[src/rtl/fetch_stage.sv]
//------------------------------------------------------------------------------
// Module      : fetch_stage
// Description : Instruction-fetch stage with PC, IF/ID register, stall, flush,
//               redirect and end-of-program halt. Optional perf counters are
//               enabled by defining FETCH_PERF_CNT_EN.
// Revision    : 1.0 - initial release
//------------------------------------------------------------------------------
`default_nettype none

module fetch_stage #(
    parameter logic [31:0] RESET_PC   = 32'h0,
    parameter logic [31:0] PC_STEP    = 32'd1,
    parameter int unsigned IMEM_DEPTH = 82,
    parameter logic [31:0] NOP_WORD   = 32'h00000000
) (
    input  logic        clk,
    input  logic        rst,
    input  logic        stall_i,
    input  logic        flush_i,
    input  logic        redirect_i,
    input  logic [31:0] redirect_pc_i,
    output logic [31:0] imem_addr_o,
    input  logic [31:0] imem_data_i,
    output logic [31:0] if_id_pc_o,
    output logic [31:0] if_id_instr_o,
    output logic        if_id_valid_o,
    output logic        halted_o,
    output logic [31:0] fetch_cnt_o,
    output logic [31:0] stall_cnt_o
);

    localparam logic [31:0] c_imem_depth = 32'(IMEM_DEPTH);

    logic [31:0] pc_q;
    logic [31:0] pc_d;
    logic [31:0] if_pc_q;
    logic [31:0] if_pc_d;
    logic [31:0] if_instr_q;
    logic [31:0] if_instr_d;
    logic        if_valid_q;
    logic        if_valid_d;

    logic        w_oor;
    logic        w_bubble;
    logic        w_load_valid;

    assign w_oor        = (pc_q >= c_imem_depth);
    assign w_bubble     = redirect_i | flush_i;
    assign w_load_valid = ~w_bubble & ~stall_i & ~w_oor;

    // PC next state: redirect beats stall, stall beats halt
    always_comb begin
        pc_d = pc_q;
        if (redirect_i) begin
            pc_d = redirect_pc_i;
        end else if (stall_i || w_oor) begin
            pc_d = pc_q;
        end else begin
            pc_d = pc_q + PC_STEP;
        end
    end

    always_comb begin
        if_pc_d    = if_pc_q;
        if_instr_d = if_instr_q;
        if_valid_d = if_valid_q;
        if (w_bubble) begin
            if_pc_d    = 32'h0;
            if_instr_d = NOP_WORD;
            if_valid_d = 1'b0;
        end else if (stall_i) begin
            if_pc_d    = if_pc_q;
            if_instr_d = if_instr_q;
            if_valid_d = if_valid_q;
        end else if (w_oor) begin
            if_pc_d    = pc_q;
            if_instr_d = NOP_WORD;
            if_valid_d = 1'b0;
        end else begin
            if_pc_d    = pc_q;
            if_instr_d = imem_data_i;
            if_valid_d = 1'b1;
        end
    end

    always_ff @(posedge clk or posedge rst) begin
        if (rst) begin
            pc_q       <= RESET_PC;
            if_pc_q    <= 32'h0;
            if_instr_q <= NOP_WORD;
            if_valid_q <= 1'b0;
        end else begin
            pc_q       <= pc_d;
            if_pc_q    <= if_pc_d;
            if_instr_q <= if_instr_d;
            if_valid_q <= if_valid_d;
        end
    end

    assign imem_addr_o   = pc_q;
    assign if_id_pc_o    = if_pc_q;
    assign if_id_instr_o = if_instr_q;
    assign if_id_valid_o = if_valid_q;
    assign halted_o      = w_oor;

`ifdef FETCH_PERF_CNT_EN
    logic [31:0] fetch_cnt_q;
    logic [31:0] fetch_cnt_d;
    logic [31:0] stall_cnt_q;
    logic [31:0] stall_cnt_d;

    // Both counters saturate rather than wrap
    always_comb begin
        fetch_cnt_d = fetch_cnt_q;
        stall_cnt_d = stall_cnt_q;
        if (w_load_valid && (fetch_cnt_q != 32'hFFFFFFFF)) begin
            fetch_cnt_d = fetch_cnt_q + 32'd1;
        end
        if (stall_i && !redirect_i && (stall_cnt_q != 32'hFFFFFFFF)) begin
            stall_cnt_d = stall_cnt_q + 32'd1;
        end
    end

    always_ff @(posedge clk or posedge rst) begin
        if (rst) begin
            fetch_cnt_q <= 32'h0;
            stall_cnt_q <= 32'h0;
        end else begin
            fetch_cnt_q <= fetch_cnt_d;
            stall_cnt_q <= stall_cnt_d;
        end
    end

    assign fetch_cnt_o = fetch_cnt_q;
    assign stall_cnt_o = stall_cnt_q;
`else
    logic w_unused;
    assign w_unused    = w_load_valid;
    assign fetch_cnt_o = 32'h0;
    assign stall_cnt_o = 32'h0;
`endif

endmodule

`default_nettype wire

[config.mk]
export PLATFORM = asap7
export DESIGN_NAME = fetch_stage
export DESIGN_NICKNAME = d
export VERILOG_FILES = /design/src/rtl/fetch_stage.sv
export SDC_FILE = /design/constraint.sdc
export NUM_CORES = 1
export LEC_CHECK = 0
export BUFFER_PORTS_ARGS = -buffer_cell BUFx2_ASAP7_75t_R
export CAP_MARGIN = 20
export CORE_MARGIN = 1.5
export CORE_UTILIZATION = 30
export CORNER = BC
export DETAILED_ROUTE_END_ITERATION = 7
export HOLD_SLACK_MARGIN = 12.0
export SLEW_MARGIN = 30
export SYNTH_ARGS = -nofsm -noshare
export SYNTH_HDL_FRONTEND = slang
export SYNTH_SLANG_ARGS = --single-unit
[constraint.sdc]
# times in ps, capacitances in fF
create_clock -name clk -period 610 [get_ports clk]
set_input_delay 0 -clock clk [delete_from_list [all_inputs] [get_ports clk]]
set_output_delay 0 -clock clk [all_outputs]
set_load 1 [all_outputs]
[asap7_excerpts/config.mk]
# Some lines of asap7/config.mk
# A value set with ?= is a default, which the design's own settings replace.
export DONT_USE_CELLS          = *x1p*_ASAP7* *xp*_ASAP7*
export DONT_USE_CELLS          += SDF* ICG*
export PLACE_DENSITY ?= 0.60
export MIN_ROUTING_LAYER       ?= M2
export MIN_CLK_ROUTING_LAYER   ?= M4
export MAX_ROUTING_LAYER       ?= M7
[asap7_excerpts/tech.lef]
# Some lines of asap7/lef/asap7_tech_1x_201209.lef
LAYER M1
  TYPE ROUTING ;
  DIRECTION VERTICAL ;
  PITCH 0.036 ;
  WIDTH 0.018 ;
END M1
LAYER M2
  TYPE ROUTING ;
  DIRECTION HORIZONTAL ;
  WIDTH 0.018 ;
  PITCH 0.045 0.036 ;
END M2
LAYER M3
  TYPE ROUTING ;
  DIRECTION VERTICAL ;
  PITCH 0.036 ;
  WIDTH 0.018 ;
END M3
LAYER M4
  TYPE ROUTING ;
  DIRECTION HORIZONTAL ;
  PITCH 0.048 ;
  WIDTH 0.024 ;
END M4
LAYER M5
  TYPE ROUTING ;
  DIRECTION VERTICAL ;
  PITCH 0.048 ;
  WIDTH 0.024 ;
END M5
LAYER M6
  TYPE ROUTING ;
  DIRECTION HORIZONTAL ;
  PITCH 0.064 ;
  WIDTH 0.032 ;
END M6
LAYER M7
  TYPE ROUTING ;
  DIRECTION VERTICAL ;
  PITCH 0.064 ;
  WIDTH 0.032 ;
  TYPE ROUTING ;
  DIRECTION VERTICAL ;
END M7
# Some lines of asap7/lef/asap7sc7p5t_28_R_1x_220121a.lef
SITE asap7sc7p5t
  CLASS CORE ;
  SIZE 0.054 BY 0.270 ;
END asap7sc7p5t
[asap7_excerpts/setRC.tcl]
# Some lines of asap7/setRC.tcl
# kohm/um and fF/um, for estimates until the routed wires are extracted.
set_layer_rc -layer M2 -resistance 4.62311E-02 -capacitance 1.84542E-01
set_layer_rc -layer M3 -resistance 3.63251E-02 -capacitance 1.53955E-01
set_layer_rc -layer M4 -resistance 2.03083E-02 -capacitance 1.89434E-01
set_layer_rc -layer M5 -resistance 1.93005E-02 -capacitance 1.71593E-01
set_layer_rc -layer M6 -resistance 1.18619E-02 -capacitance 1.76146E-01
set_layer_rc -layer M7 -resistance 1.25311E-02 -capacitance 1.47030E-01
set_wire_rc -signal -resistance 3.23151E-02 -capacitance 1.73323E-01
set_wire_rc -clock -resistance 5.13971E-02 -capacitance 1.44549E-01
[asap7_excerpts/cells.lib]
/* Excerpt of the cell library that the flow read, with its values unchanged. It holds, for a
   selection of cell families, the type with the most total area after synthesis (run 1). It also
   covers part of the worst setup path after synthesis (run 1). Delay tables are given for some arcs
   of that path, cut to the rows and columns near its slews and loads. Units and nominal conditions,
   the same in each file, are given once. Everything else is left out. */
/* asap7/lib/NLDM/asap7sc7p5t_AO_RVT_FF_nldm_211120.lib.gz */
library (asap7sc7p5t_AO_RVT_FF_nldm_211120) {
  delay_model : table_lookup;
  capacitive_load_unit (1,ff);
  leakage_power_unit : "1pW";
  time_unit : "1ps";
  voltage_unit : "1V";
  nom_temperature : 0;
  nom_voltage : 0.77;
  operating_conditions (PVT_0P77V_0C) {
    process : 1;
    temperature : 0;
    voltage : 0.77;
  }
  lu_table_template (delay_template_7x7_x1) {
    variable_1 : input_net_transition;
    variable_2 : total_output_net_capacitance;
  }
  cell (AO22x1_ASAP7_75t_R) {
    area : 0.13122;
    leakage_power () {
      value : 71.8776;
    }
    pin (Y) {
      direction : output;
      function : "(A1 * A2) + (B1 * B2)";
    }
    pin (A1) {
      direction : input;
      capacitance : 0.415121;
    }
    pin (A2) {
      direction : input;
      capacitance : 0.451093;
    }
    pin (B1) {
      direction : input;
      capacitance : 0.439486;
    }
    pin (B2) {
      direction : input;
      capacitance : 0.466129;
    }
  }
  cell (AO31x2_ASAP7_75t_R) {
    area : 0.23328;
    pin (Y) {
      direction : output;
      function : "(A1 * A2 * A3) + (B)";
      timing () {
        related_pin : "A2";
        timing_sense : positive_unate;
        timing_type : combinational;
        cell_rise (delay_template_7x7_x1) {
          index_1 ("5, 10, 20, 40");
          index_2 ("1.44, 2.88, 5.76");
          values ( \
            "15.7694, 18.3227, 22.7057", \
            "16.7558, 19.3087, 23.6916", \
            "18.6581, 21.2461, 25.6403", \
            "21.4422, 24.0438, 28.4983" \
          );
        }
      }
    }
    pin (A1) {
      direction : input;
      capacitance : 1.23661;
    }
    pin (A2) {
      direction : input;
      capacitance : 1.15767;
    }
    pin (A3) {
      direction : input;
      capacitance : 1.1476;
    }
    pin (B) {
      direction : input;
      capacitance : 0.995971;
    }
  }
}
/* asap7/lib/NLDM/asap7sc7p5t_INVBUF_RVT_FF_nldm_220122.lib.gz */
library (asap7sc7p5t_INVBUF_RVT_FF_nldm_211120) {
  lu_table_template (delay_template_7x7_x1) {
    variable_1 : input_net_transition;
    variable_2 : total_output_net_capacitance;
  }
  cell (BUFx2_ASAP7_75t_R) {
    area : 0.0729;
    leakage_power () {
      value : 86.9786;
    }
    pin (Y) {
      direction : output;
      function : "A";
    }
    pin (A) {
      direction : input;
      capacitance : 0.577042;
    }
  }
  cell (BUFx6f_ASAP7_75t_R) {
    area : 0.1458;
    pin (Y) {
      direction : output;
      function : "A";
      timing () {
        related_pin : "A";
        timing_sense : positive_unate;
        timing_type : combinational;
        cell_rise (delay_template_7x7_x1) {
          index_1 ("10, 20, 40");
          index_2 ("5.76, 11.52, 23.04");
          values ( \
            "14.4453, 17.3573, 22.7503", \
            "17.0001, 19.9247, 25.3504", \
            "20.5212, 23.5191, 28.9429" \
          );
        }
      }
    }
    pin (A) {
      direction : input;
      capacitance : 1.33316;
    }
  }
  cell (INVx1_ASAP7_75t_R) {
    area : 0.04374;
    leakage_power () {
      value : 32.6162;
    }
    pin (Y) {
      direction : output;
      function : "!A";
    }
    pin (A) {
      direction : input;
      capacitance : 0.683716;
    }
  }
}
/* asap7/lib/NLDM/asap7sc7p5t_OA_RVT_FF_nldm_211120.lib.gz */
library (asap7sc7p5t_OA_RVT_FF_nldm_211120) {
  lu_table_template (delay_template_7x7_x1) {
    variable_1 : input_net_transition;
    variable_2 : total_output_net_capacitance;
  }
  cell (OA211x2_ASAP7_75t_R) {
    area : 0.11664;
    pin (Y) {
      direction : output;
      function : "(A1 * B * C) + (A2 * B * C)";
      timing () {
        related_pin : "A1";
        timing_sense : positive_unate;
        timing_type : combinational;
        cell_rise (delay_template_7x7_x1) {
          index_1 ("20, 40");
          index_2 ("1.44, 2.88");
          values ( \
            "23.5121, 26.3686", \
            "28.0014, 30.8976" \
          );
        }
      }
    }
    pin (A1) {
      direction : input;
      capacitance : 0.541166;
    }
    pin (A2) {
      direction : input;
      capacitance : 0.570419;
    }
    pin (B) {
      direction : input;
      capacitance : 0.437017;
    }
    pin (C) {
      direction : input;
      capacitance : 0.447261;
    }
  }
}
/* asap7/lib/NLDM/asap7sc7p5t_SIMPLE_RVT_FF_nldm_211120.lib.gz */
library (asap7sc7p5t_SIMPLE_RVT_FF_nldm_250407) {
  lu_table_template (delay_template_7x7) {
    variable_1 : input_net_transition;
    variable_2 : total_output_net_capacitance;
  }
  cell (AND5x1_ASAP7_75t_R) {
    area : 0.11664;
    pin (Y) {
      direction : output;
      function : "(A * B * C * D * E)";
      timing () {
        related_pin : "E";
        timing_sense : positive_unate;
        timing_type : combinational;
        cell_rise (delay_template_7x7) {
          index_1 ("5, 10, 20");
          index_2 ("5.76, 11.52");
          values ( \
            "43.2578, 59.1709", \
            "43.8972, 59.8088", \
            "44.9093, 60.8201" \
          );
        }
      }
    }
    pin (A) {
      direction : input;
      capacitance : 0.565781;
    }
    pin (B) {
      direction : input;
      capacitance : 0.521039;
    }
    pin (C) {
      direction : input;
      capacitance : 0.519626;
    }
    pin (D) {
      direction : input;
      capacitance : 0.519304;
    }
    pin (E) {
      direction : input;
      capacitance : 0.560405;
    }
  }
  cell (AND5x2_ASAP7_75t_R) {
    area : 0.2916;
    pin (Y) {
      direction : output;
      function : "(A * B * C * D * E)";
      timing () {
        related_pin : "D";
        timing_sense : positive_unate;
        timing_type : combinational;
        cell_rise (delay_template_7x7) {
          index_1 ("5, 10, 20");
          index_2 ("5.76, 11.52");
          values ( \
            "35.7028, 44.7814", \
            "36.7205, 45.7916", \
            "38.3119, 47.3859" \
          );
        }
      }
    }
    pin (A) {
      direction : input;
      capacitance : 1.08663;
    }
    pin (B) {
      direction : input;
      capacitance : 1.0386;
    }
    pin (C) {
      direction : input;
      capacitance : 1.07039;
    }
    pin (D) {
      direction : input;
      capacitance : 1.03709;
    }
    pin (E) {
      direction : input;
      capacitance : 1.02537;
    }
  }
  cell (NOR2x1_ASAP7_75t_R) {
    area : 0.08748;
    cell_leakage_power : 45.8729;
    leakage_power () {
      value : 45.8729;
    }
    pin (Y) {
      direction : output;
      function : "(!A * !B)";
    }
    pin (A) {
      direction : input;
      capacitance : 1.08944;
    }
    pin (B) {
      direction : input;
      capacitance : 1.10419;
    }
  }
}
/* asap7/lib/NLDM/asap7sc7p5t_SEQ_RVT_FF_nldm_220123.lib */
library (asap7sc7p5t_SEQ_RVT_FF_nldm_220123) {
  lu_table_template (delay_template_7x7) {
    variable_1 : input_net_transition;
    variable_2 : total_output_net_capacitance;
  }
  cell (DFFASRHQNx1_ASAP7_75t_R) {
    area : 0.37908;
    leakage_power () {
      value : 190.671;
    }
    pin (QN) {
      direction : output;
      function : "IQN";
      timing () {
        related_pin : "CLK";
        timing_sense : non_unate;
        timing_type : rising_edge;
        cell_rise (delay_template_7x7) {
          index_1 ("5, 10, 20");
          index_2 ("1.44, 2.88");
          values ( \
            "40.4758, 46.3054", \
            "42.001, 47.8334", \
            "44.7092, 50.5411" \
          );
        }
      }
    }
    pin (CLK) {
      direction : input;
      capacitance : 0.503152;
    }
    pin (D) {
      direction : input;
      capacitance : 0.623429;
    }
    pin (RESETN) {
      direction : input;
      capacitance : 0.802909;
    }
    pin (SETN) {
      direction : input;
      capacitance : 1.16446;
    }
    ff (IQN,IQNN) {
      clear : "!SETN";
      clocked_on : "CLK";
      next_state : "!D";
      preset : "!RESETN";
    }
  }
}
After elaboration in Yosys (flattened, before gate mapping)
Index checks and enable logic that the tools add are counted.

storage, ports and cells
  ROM bits = 0
  input port bits = 69
  bits in writable memories = 0
  register bits = 97
  bits in latches = 0
  memories kept = 0
  word-level logic and storage cells = 20

operators by class
  magnitude comparators = 1
  shift operators = 0
  bitwise operators = 1
  reduce and logical (&&, ||, !) cells = 1
  muxes and demuxes = 10
  eq/ne operators = 2
  $mul = 0
  add/subtract/negate cells = 1
  divide/modulo/power cells = 0

operator list
  cell                   count
  $mux 32                7
  $add 32x1->32 const B  1
  $ge 32x7->1 const B    1
  $mux 1                 3
  $ne 2x1->1 const B     1
  $ne 2x2->1 const B     1
  $logic_or 1x1->1       1
  $or 1x1->1             1

Depth between registers and ports, before layout
Gate-level depths: netlist (run 1).

  depth after elaboration = 4
  depth in mapped cells = 6
  mapped depth without buffers = 5

Worst setup path before layout (run 1)
OpenSTA, ideal clock, no wires.

  kind = register -> register
  start = register pc_q[5] (netlist: imem_addr_o[5])
  end = register pc_q[5] (netlist: imem_addr_o[5])
  setup slack = 412.6 ps
  setup time = 14.7 ps
  path buffers = 1
  data required time = 595.3 ps
  data arrival time = 182.6 ps
  cell stages (with the launch flop) = 7
  cell sequence = DFFASRHQNx1 -> OA211x2 -> AND5x1 -> AND5x2 -> BUFx6f -> AO31x2 -> AO31x2

between the ends
  longest elaborated chain between the ends = 3

ends and longest elaborated chain
  what                                                 line    source
  from (decl)                                          34      logic [31:0] pc_q;
  from (signal assigned)                               93      pc_q <= pc_d;
  $add 32x1->32 / $ge 32x7->1 (equally long branches)  59, 47
  $mux 32 / $logic_or 1x1->1 (equally long branches)   56      end else if (stall_i || w_oor) begin
  $mux 32 / $ne 2x2->1 (equally long branches)         -

Parallel ways exist; a longest one is shown, timed or not. The select of a mux whose other input is x is not followed.
A chain may end at the register's enable or synchronous reset.

Worst setup path after layout (run 1)
  start = input port redirect_i
  end = register if_instr_q[18] (netlist: if_id_instr_o[18])

between the ends
  longest elaborated chain between the ends = 2

ends and longest elaborated chain
  what                                                    line  source
  from (decl)                                             20    input logic redirect_i,
  $or 1x1->1 *                                            48    assign w_bubble = redirect_i | flush_i;
  $ne 2x1->1 (no line) / $mux 32 (equally long branches)  -
  to (signal assigned)                                    95    if_instr_q <= if_instr_d;
  to (decl)                                               38    logic [31:0] if_instr_q;

Mark *: on every way between the ends. The rest lies on a longest branch, timed or not.

Use of the excerpt's cells after synthesis (run 1)
cells by type
  library cell      count  area (µm²)
  DFFASRHQNx1       97     36.771
  BUFx2             81     5.905
  AO22x1            35     4.593
  INVx1             102    4.461
  NOR2x1            26     2.274
  AO31x2            7      1.633
  AND5x2            3      0.875
  BUFx6f            4      0.583
  AND5x1            1      0.117
  OA211x2           1      0.117
  other types (13)  89     9.798
  total             446    67.126

Cell delays on the worst setup path before layout (run 1)
OpenSTA, ideal clock, no wires.

launch
  kind = register -> register
  launch clock arrival = 0.0 ps

arcs
  library cell  arc        transitions   input transition (ps)  fanout  load (fF)  cell delay (ps)
  DFFASRHQNx1   CLK to QN  rise to rise  0.0                    3       2.32       42.5
  OA211x2       A1 to Y    rise to rise  24.0                   1       0.56       22.7
  AND5x1        E to Y     rise to rise  7.7                    2       1.68       32.3
  AND5x2        D to Y     rise to rise  17.9                   3       3.57       34.5
  BUFx6f        A to Y     rise to rise  18.4                   10      9.69       18.6
  AO31x2        A2 to Y    rise to rise  13.3                   1       1.16       16.9
  AO31x2        A2 to Y    rise to rise  9.1                    1       0.62       15.1

at the end point
  data arrival time = 182.6 ps
  data required time = 595.3 ps
  setup slack = 412.6 ps

==> results of run 1 <==
cells in the final DEF, fill, tap and decap left out, types with 2 or more instances in the layout:
| cell type | synthesis | routed |
|---|---|---|
| AO31x2 | 7 | 7 |
| BUFx2 | 81 | 482 |
| NOR2x1 | 26 | 26 |
| AND3x1 | 4 | 4 |
| DFFASRHQNx1 | 97 | 97 |
| AO22x1 | 35 | 35 |
| INVx4 | 0 | 2 |
| AND5x2 | 3 | 3 |
| INVx1 | 102 | 101 |
| TIELOx1 | 1 | 64 |
| AND2x2 | 9 | 9 |
| TIEHIx1 | 1 | 97 |
| AO22x2 | 29 | 29 |
| AND4x1 | 3 | 3 |
| NAND3x1 | 2 | 2 |
| BUFx3 | 0 | 2 |
| NAND2x1 | 4 | 4 |
| AO21x1 | 32 | 32 |
| BUFx4 | 0 | 9 |
| INVx5 | 0 | 3 |
layout make-up:
cell class,instances,share of cell area
Timing Repair Buffer,484,0.3265
Sequential cell,97,0.3400
Multi-Input combinational cell,160,0.1786
Inverter,102,0.04139
Tie cell,161,0.06512
Clock inverter,7,0.01065
Tap cell,108,0.02912
Clock buffer,9,0.008494
final timing paths:
kind	start	endpoint	slack, ps	depth (start not counted)
setup / recovery	redirect_i	if_id_instr_o[18]	306	6
hold / removal	redirect_pc_i[3]	imem_addr_o[3]	16	7
setup reg to reg	imem_addr_o[21]	if_id_instr_o[0]	375	6
hold reg to reg	if_id_valid_o	if_id_valid_o	49	2
max in group asynchronous	rst	if_id_pc_o[31]	550	6
min in group asynchronous	rst	if_id_instr_o[8]	26	6
per-layer routing:
metal  share of wire  vias up  track usage
M7                 0        -            0
M6                 0        0            0
M5             0.044        0      0.01968
M4              0.13      112      0.03675
M3              0.44      501       0.1224
M2              0.38     3343       0.1630
M1                 -     2333            -
metrics by stage:
| step | area, um2 | setup WS, ps | util | hold WS [ps] |
|---|---|---|---|---|
| after floorplan | 74.08 | 412.6 | - | 1.793 |
| after global routing | 108.1 | 304.9 | 0.4977 | 13.27 |
| after detailed placement | 83.03 | 285.2 | 0.3821 | 13.59 |
| after CTS | 97.13 | 324.1 | 0.4470 | -40.47 |
| after global placement | 83.03 | 284.1 | 0.3821 | 13.54 |
| final | 108.1 | 305.6 | 0.4977 | 15.62 |
state kept, by name, indices dropped and copies added, names as in the netlist:
name and cells:
imem_addr_o 32, if_id_instr_o 32, if_id_pc_o 32, if_id_valid_o 1
cells by family (layout without fill, tap and decap cells):
kind of cell / Yosys count / in the layout / synth area share
XOR/XNOR: 1 / 1 / 0.002389
AO/OA/AOI/OAI: 104 / 104 / 0.1992
flip-flops: 97 / 97 / 0.5478
AND/OR/NAND/NOR: 55 / 55 / 0.08623
buffers and inverters: 187 / 602 / 0.1631
other: 2 / 161 / 0.001303
Yosys cell counts (2+ instances only):
cell type / number / area share
DFFASRHQNx1: 97 / 0.55
AO22x2: 29 / 0.063
NAND3x1: 2 / 0.0048
AND5x2: 3 / 0.013
AND3x1: 4 / 0.0052
NOR2x1: 26 / 0.034
NAND2x1: 4 / 0.0052
INVx1: 102 / 0.066
BUFx6f: 4 / 0.0087
AO31x2: 7 / 0.024
AND2x2: 9 / 0.012
AO21x1: 32 / 0.042
AO22x1: 35 / 0.068
AND4x1: 3 / 0.0046
BUFx2: 81 / 0.088
worst register-to-register path, stage by stage, from the launching register on:
cell and delay (ps):
DFFASRHQNx1 53, AND4x1 28, AND5x2 32, AND3x1 25, AND3x4 35, AO22x2 36
BUFx2 13
power breakdown:
part	leakage, nW	internal, mW	switching (mW)
registers	10.2	0.163	0.00866
clock network	1.27	0.0456	0.0949
logic	36.5	0.0629	0.0527
repair_timing:
action                                  CTS  global route
hold endpoints to repair                101           101
hold buffers                            165           151
endpoints found under the setup margin    0             0
setup buffers                             0             0
==> metrics.cfg, run 1 <==
[cells_and_area]
fill_cells = 1051
drive_above_1_share = 0.5422
multiInputGateArea_um2 = 19.32
seqCellArea_um2 = 36.77
nNetsFinal = 1084
instances_no_fill = 1128
area.growth.synth_to_final_pct = 61.10
num_antenna_cells = 0

[sta]
hold_violations = 0
period_share = 0.4990
fin_tns_setup_ps = 0
fin_crit_ps = 304.4
clock_skew_ps = 4.413
max_freq_mhz = 3285
final-max-slew-violation-count = 0
setup_viol = 0
max_slew_margin = 0.3915
rsz0062_at_grt = false
tightest_slew_ps = 194.7

[global_route]
grt_usage = 0.06908
grt_pass1_vias = 5208
overflow = 0
grt_max_degree = 61
grt_pass1_wl_mm = 2.827

[die]
num_rows = 54
fp.dieH_um = 17.96
initial_core_util = 0.3089
ios = 231
die_w_um = 17.96
dieArea_um2 = 322.5
core_area_um2 = 217.3

[clocking]
clock_sink_count = 97
cts_tree = built
clock_latency_ps = 51
cts.path.max_buffers = 2
root_buffer = BUFx4
htreeDepth = 3
ctsResizeCount = 0
cts_buffers = 9
path_clk_slew_ps = 23

[critical_path]
path_buf_inv = 4
critical_path.max_fanout = 58
slowest_stage = INVx1
worstPathRequired_ps = 647
arrival_ps = 341
worstSetupEndpointType = flop
worstPathCellList = BUFx2 > INVx1 > AND3x1 > BUFx3 > AO22x2 > BUFx2
max_stage_delay_ps = 73
crit_type = in2reg
cp_common_cell = BUFx2
crit_path_start_kind = primary input
cp_top_family = buffers and inverters

[detailed_routing]
ant_nets = 0
wl_m2_um = 810
wl_m3_um = 950
avgViaCountPerCell = 5.575
route.vias.total = 6289
drtPass1Iterations = 4
drc = 0
routed_wl_mm = 2.144
drt-wirelength-per-cell_um = 1.901
drtIter0Drc = 93
wl_m4_um = 288

[flow_run]
max-cap-violations = 0

[logic_synthesis]
ys.flop_type = DFFASRHQNx1
ys_seq_area_frac = 0.5478
synth.avg_cell_area_um2 = 0.1505
syn_area_um2 = 67.13
synth.distinct_cells = 23
yosysWarnings = 1
synth_seq_cells = 97
synthCells = 446
synthArstFlopShare = 1.000

[placement]
dpl.cell_count = 796
place.gp.congestion = 0.5443
portBuffers = 166
dpl.hpwl_mm = 1.348

[power]
power_leakage_nw = 48.01
cellPowerDensity_mw_per_mm2 = 3952
power_mw = 0.4273
peakVddDrop_mv = 1.362

[min_path]
hold_class = in2reg

[status]
outcome = complete, no violations

Power figures use the tool's default switching activity.
==> run 2, diff against run 1 <==
==> constraint.sdc (replaced) <==
# times in ps, capacitances in fF
create_clock -name clk -period 300 [get_ports clk]
set_input_delay 0 -clock clk [delete_from_list [all_inputs] [get_ports clk]]
set_output_delay 0 -clock clk [all_outputs]
set_load 1 [all_outputs]
==> run 2 against run 1 <==
  * Total power rose by 110%
  * Sequential share of layout area is 0.11 points lower
  * First-iteration DRC count shrank 13%
  * Global-route usage down 0.070 points
  * Routed wire length fell by 0.42%
  * Critical path depth is the same
  * Setup slack got worse by 230 ps
  * Clock skew fell by 0.88 ps
  * Non-clock buffer count rose by 6
  * Via count down 0.76%
  * Sequential power rose by 100%
  * Register-to-register slack got worse by 300 ps
  * Largest power group unchanged
==> metrics.cfg, run 2 (same netlist as run 1, synthesis figures left out) <==
[status]
outcome = complete, no violations  ; unchanged

[sta]
setup_ws_ps = 73.80  ; was 305.6 ps
hold_violations = 0  ; unchanged
max_slew_margin = 0.5653  ; was 0.3915
tightest_slew_ps = 139.1  ; was 194.7 ps
final-max-slew-violation-count = 0  ; unchanged
rsz0062_at_grt = false  ; unchanged
max_freq_mhz = 4421
clock_skew_ps = 3.533  ; was 4.413 ps
period_share = 0.7540
fin_crit_ps = 226.2
fin_tns_setup_ps = 0  ; unchanged
setup_viol = 0  ; unchanged

[die]
die_w_um = 17.96  ; unchanged
initial_core_util = 0.3089  ; unchanged
core_area_um2 = 217.3  ; unchanged
num_rows = 54  ; unchanged
ios = 231  ; unchanged
dieArea_um2 = 322.5  ; unchanged
fp.dieH_um = 17.96  ; unchanged

[global_route]
grt_usage = 0.06839  ; was 0.06908
grt_pass1_vias = 5243  ; was 5208
overflow = 0  ; unchanged
grt_max_degree = 68  ; was 61
grt_pass1_wl_mm = 2.822  ; was 2.827 mm

[critical_path]
path_buf_inv = 1  ; was 4
worstPathCellList = AND4x1 > AND5x2 > AND3x1 > AND3x4 > AO22x2 > BUFx2  ; was BUFx2 > INVx1 > AND3x1 > BUFx3 > AO22x2 > BUFx2
arrival_ps = 262  ; was 341 ps
slowest_stage = DFFASRHQNx1  ; was INVx1
critical_path.max_fanout = 33  ; was 58
cp_top_family = simple AND/OR/NAND/NOR gates  ; was buffers and inverters
crit_type = reg2reg  ; was in2reg
worstSetupEndpointType = flop  ; unchanged
crit_path_start_kind = flop  ; was primary input
worstPathRequired_ps = 336  ; was 647 ps
max_stage_delay_ps = 51  ; was 73 ps

[cells_and_area]
mostFrequentLayoutCells = BUFx2 (487), INVx1 (101), DFFASRHQNx1 (97), TIEHIx1 (97), TIELOx1 (64)  ; was BUFx2 (482), INVx1 (101), DFFASRHQNx1 (97), TIEHIx1 (97), TIELOx1 (64)
fill_cells = 1037  ; was 1051
multiInputGateArea_um2 = 19.32  ; unchanged
layout_commonest_cell = BUFx2  ; unchanged
num_antenna_cells = 0  ; unchanged
drive_above_1_share = 0.5448  ; was 0.5422
area.growth.synth_to_final_pct = 61.64  ; was 61.10%
nNetsFinal = 1090  ; was 1084
seqCellArea_um2 = 36.77  ; unchanged
stdcell_area_um2 = 108.5  ; was 108.1 um2

[clocking]
clock_sink_count = 97  ; unchanged
post-cts-setup-buffers = 0  ; unchanged
cts.path.max_buffers = 2  ; unchanged
ctsResizeCount = 0  ; unchanged
path_clk_slew_ps = 22  ; was 23 ps
cts_tree = built  ; unchanged
cts_buffers = 9  ; unchanged
clock_latency_ps = 49  ; was 51 ps
root_buffer = BUFx4  ; unchanged
htreeDepth = 3  ; unchanged

[placement]
place.gp.congestion = 0.5482  ; was 0.5443
post_dp_cell_area_um2 = 83.35  ; was 83.03 um2
portBuffers = 166  ; unchanged
dpl.hpwl_mm = 1.344  ; was 1.348 mm
pre_cts_ws_ps = 90.55  ; was 285.2 ps

[min_path]
hold_class = in2reg  ; unchanged

[detailed_routing]
drtIter0Drc = 81  ; was 93
route.vias.total = 6241  ; was 6289
routed_wl_mm = 2.135  ; was 2.144 mm
drt-wirelength-per-cell_um = 1.883  ; was 1.901 um
wl_m2_um = 817  ; was 810 um
wl_m3_um = 939  ; was 950 um
drtPass1Iterations = 4  ; unchanged
avgViaCountPerCell = 5.504  ; was 5.575
ant_nets = 0  ; unchanged
wl_m4_um = 281  ; was 288 um
drc = 0  ; unchanged

[power]
peakVddDrop_mv = 2.623  ; was 1.362 mV
power_leakage_nw = 48.67  ; was 48.01 nW
cellPowerDensity_mw_per_mm2 = 8234  ; was 3952 mW/mm2

[flow_run]
max-cap-violations = 0  ; unchanged

run 2: changes by cell type in the layout (fill, tap and decap cells not counted), sizes merged:
cell and delta:
BUF +12, INV -4, CKINVDC -2
run 2: worst reg2reg max path, stage by stage, from the launching register on:
cell and delay (ps):
DFFASRHQNx1 51, AND4x1 26, AND5x2 31, AND3x1 24, AND3x4 35, AO22x2 33, BUFx2 13
run 2: cell type report:
class | count | area share
clock buffer | 15 | 0.01680
clock inverter | 1 | 0.0006719
inverter | 102 | 0.04125
multi-input combinational | 160 | 0.1780
sequential | 97 | 0.3389
tap | 108 | 0.02902
tie | 161 | 0.06490
timing repair buffer | 490 | 0.3304
run 2: metal layers:
| layer | track usage | share of wire |
|---|---|---|
| M4 | 0.03216 | 0.13 |
| M3 | 0.1184 | 0.44 |
| M6 | 0 | 0 |
| M5 | 0.02155 | 0.045 |
| M7 | 0 | 0 |
| M2 | 0.1669 | 0.38 |
run 2: worst paths after layout:
check	endpoint	cells past startpoint	start	slack, ps
max in group asynchronous	imem_addr_o[25]	7	rst	239
min	if_id_pc_o[0]	5	flush_i	14
min reg2reg	if_id_pc_o[11]	2	if_id_pc_o[11]	48
max reg2reg	if_id_instr_o[1]	6	imem_addr_o[21]	74
max	if_id_instr_o[1]	6	imem_addr_o[21]	74
min in group asynchronous	if_id_instr_o[9]	7	rst	25
run 2: stage by stage:
| stage | util | hold WS, ps | power (mW) | instances |
|---|---|---|---|---|
| floorplan | - | 1.793 | 0.4640 | 605 |
| global placement | 0.3836 | 13.51 | 0.5020 | 799 |
| detailed placement | 0.3836 | 13.63 | 0.5020 | 799 |
| CTS | 0.4477 | -38.91 | 0.8497 | 980 |
| global route | 0.4993 | 13.72 | 0.9277 | 1134 |
| finish | 0.4993 | 14.28 | 0.8934 | 1134 |
run 2: power breakdown:
| part | switching [mW] | leakage (nW) | internal, mW |
|---|---|---|---|
| Combinational | 0.108 | 36.9 | 0.129 |
| Sequential | 0.0175 | 10.2 | 0.331 |
| Clock | 0.160 | 1.51 | 0.149 |
run 2: repair_timing:
action	4_1_cts	5_1_grt
setup endpoints to repair	0	0
hold buffers	165	154
hold endpoints to repair	94	95
==> run 3, diff against run 2 <==
==> constraint.sdc (replaced) <==
# times in ps, capacitances in fF
create_clock -name clk -period 190 [get_ports clk]
set_input_delay 0 -clock clk [delete_from_list [all_inputs] [get_ports clk]]
set_output_delay 0 -clock clk [all_outputs]
set_load 1 [all_outputs]
==> run 3 against run 2 <==
  * The flow now finishes with violations (negative setup slack)
  * Clock-buffer cell count down 3
  * Combinational power up 81%
  * Clock power up 49%
  * Routed wire length up 2.3%
  * Die area unchanged
  * Via count up 4.1%
  * Global-route usage up 0.23 points
  * Critical path type unchanged
  * Largest power group unchanged
==> metrics.cfg, run 3 (same netlist as run 1, synthesis figures left out) <==
[status]
outcome = finished with violations  ; was complete, no violations
violations = negative setup slack

[min_path]
hold_class = in2async  ; was in2reg

[clocking]
path_clk_slew_ps = 22  ; about the same
cts_buffers = 9  ; unchanged
root_buffer = BUFx4  ; unchanged
clock_sink_count = 97  ; unchanged
clock_latency_ps = 50  ; was 49 ps
cts_tree = built  ; unchanged
htreeDepth = 3  ; unchanged
cts.path.max_buffers = 2  ; unchanged

[detailed_routing]
wl_m2_um = 810  ; was 817 um
drtIter0Drc = 120  ; was 81
wl_m4_um = 243  ; was 281 um
drtPass1Iterations = 4  ; unchanged
ant_nets = 0  ; unchanged
highest_layer = M5  ; unchanged
drc = 0  ; unchanged
drt-wirelength-per-cell_um = 1.862  ; was 1.883 um
route.vias.total = 6495  ; was 6241
avgViaCountPerCell = 5.537  ; was 5.504
wl_m3_mm = 1.048  ; was 939 um
routed_wl_mm = 2.184  ; was 2.135 mm

[sta]
fin_crit_ps = 199.8  ; was 226.2 ps
setup_ws_ps = -9.766  ; was 73.80 ps
clock_skew_ps = 3.845  ; was 3.533 ps
max_slew_margin = 0.2139  ; was 0.5653
rsz0062_at_grt = true  ; was false
tightest_slew_ps = 251.6  ; was 139.1 ps
fin_tns_setup_ps = -266.9  ; was 0 ps
setup_viol = 40  ; was 0
holdWs_ps = 9.626  ; was 14.28 ps
period_share = 1.051  ; was 0.7540
hold_violations = 0  ; unchanged
final-max-slew-violation-count = 0  ; unchanged
max_freq_mhz = 5006  ; was 4421 MHz

[critical_path]
arrival_ps = 237  ; was 262 ps
crit_start = imem_addr_o[24]  ; was imem_addr_o[21]
r2r-end = if_id_instr_o[30]  ; was if_id_instr_o[1]
worstPathRequired_ps = 227  ; was 336 ps
cp-endpoint = if_id_instr_o[30]  ; was if_id_instr_o[1]
crit_path_start_kind = flop  ; unchanged
worstSetupEndpointType = flop  ; unchanged
crit_type = reg2reg  ; unchanged
reg2reg_depth = 6  ; unchanged
critical_path.max_fanout = 11  ; was 33
r2r-start = imem_addr_o[24]  ; was imem_addr_o[21]
reg2reg_slack_ps = -10  ; was 74 ps

[power]
power.switching_mw = 0.4783  ; was 0.2847 mW
share_seq_of_total_power = 0.379  ; was 0.390
p_int_mw = 0.9516  ; was 0.6087 mW
pwr-share-clk = 0.323  ; was 0.346
netSwitchingFraction = 0.3345  ; was 0.3186
power_mw = 1.430  ; was 0.8934 mW
cellPowerDensity_mw_per_mm2 = 12740  ; was 8234 mW/mm2
power_leakage_nw = 51.40  ; was 48.67 nW
peakVddDrop_mv = 3.820  ; was 2.623 mV
combinationalPowerShare = 0.298  ; was 0.265

[placement]
place.gp.congestion = 0.5522  ; was 0.5482
portBuffers = 166  ; unchanged
dpl.hpwl_mm = 1.350  ; was 1.344 mm
dpl.cell_count = 834  ; was 799
pre_cts_ws_ps = -6.590  ; was 90.55 ps
post_dp_cell_area_um2 = 86.77  ; was 83.35 um2

[cells_and_area]
nNetsFinal = 1129  ; was 1090
mostFrequentLayoutCells = BUFx2 (486), INVx1 (101), DFFASRHQNx1 (97), TIEHIx1 (97), TIELOx1 (64)  ; was BUFx2 (487), INVx1 (101), DFFASRHQNx1 (97), TIEHIx1 (97), TIELOx1 (64)
drive_above_1_share = 0.5634  ; was 0.5448
num_antenna_cells = 0  ; unchanged
stdcell_area_um2 = 112.3  ; was 108.5 um2
instances_no_fill = 1173  ; was 1134
layout_commonest_cell = BUFx2  ; unchanged
post-route-util = 0.5166  ; was 0.4993
area.growth.synth_to_final_pct = 67.22  ; was 61.64%

[die]
core_area_um2 = 217.3  ; unchanged
fp.dieH_um = 17.96  ; unchanged
initial_core_util = 0.3089  ; unchanged
dieArea_um2 = 322.5  ; unchanged
die_w_um = 17.96  ; unchanged
num_rows = 54  ; unchanged
ios = 231  ; unchanged

[global_route]
grt_usage = 0.07068  ; was 0.06839
grt_max_degree = 98  ; was 68
overflow = 0  ; unchanged
grt_pass1_vias = 5522  ; was 5243
grt_pass1_wl_mm = 2.916  ; was 2.822 mm

[flow_run]
max-cap-violations = 0  ; unchanged

==> run 3: changes by cell type in the layout (fill, tap and decap cells not counted), moves of 2 or more <==
cell	before	now
BUFx6f	1	5
BUFx8	3	1
BUFx3	4	39
INVx3	1	3
==> run 3: metal layers <==
layer  track usage  up-vias
M1               -     2423
M2          0.1611     3460
M3          0.1331      504
M4         0.03083      108
M5         0.02280        0
M6               0        0
M7               0        -
==> run 3: power by group through the flow <==
stage	clock network, mW	registers, mW	logic (mW)
after floorplan	0	0.563	0.171
after global routing	0.485	0.544	0.449
final	0.461	0.542	0.427
after CTS	0.465	0.542	0.354
after global placement	0	0.557	0.267
after detailed placement	0	0.557	0.267
==> run 3: what timing repair did <==
action / CTS / global route
setup buffers: 0 / 2
endpoints found under the setup margin: 41 / 41
pin swaps: 4 / 0
hold endpoints to repair: 180 / 64
resized for setup: 5 / 0
hold buffers: 172 / 148
cloned: 1 / 0
==> run 3: critical path, cell delays in order, from the launching register on <==
cell and delay, ps:
DFFASRHQNx1 45, AND4x1 25, AND5x2 32, AND3x4 22
AND3x4 25, BUFx6f 17, AO22x1 18
==> run 3: worst min path at each step <==
stage | startpoint | end | depth (start not counted) | slack (ps)
floorplan | imem_data_i[0] | if_id_instr_o[0] | 1 | 2
global placement | imem_data_i[22] | if_id_instr_o[22] | 2 | 14
detailed placement | imem_data_i[19] | if_id_instr_o[19] | 2 | 14
CTS | imem_data_i[10] | if_id_instr_o[10] | 4 | -18
global route | rst | if_id_instr_o[25] | 7 | 13
finish | rst | if_id_instr_o[25] | 7 | 10
==> run 3: cell type report <==
class / instances / area, um2
clock buffers: 12 / 1.400
repair buffers: 529 / 39.50
clock inverters: 4 / 0.3062
flip-flops and latches: 97 / 36.77
multi-input cells: 160 / 19.61
tie cells: 161 / 7.042
well taps: 108 / 3.149
fillers: 990 / 105.0
inverters: 102 / 4.476
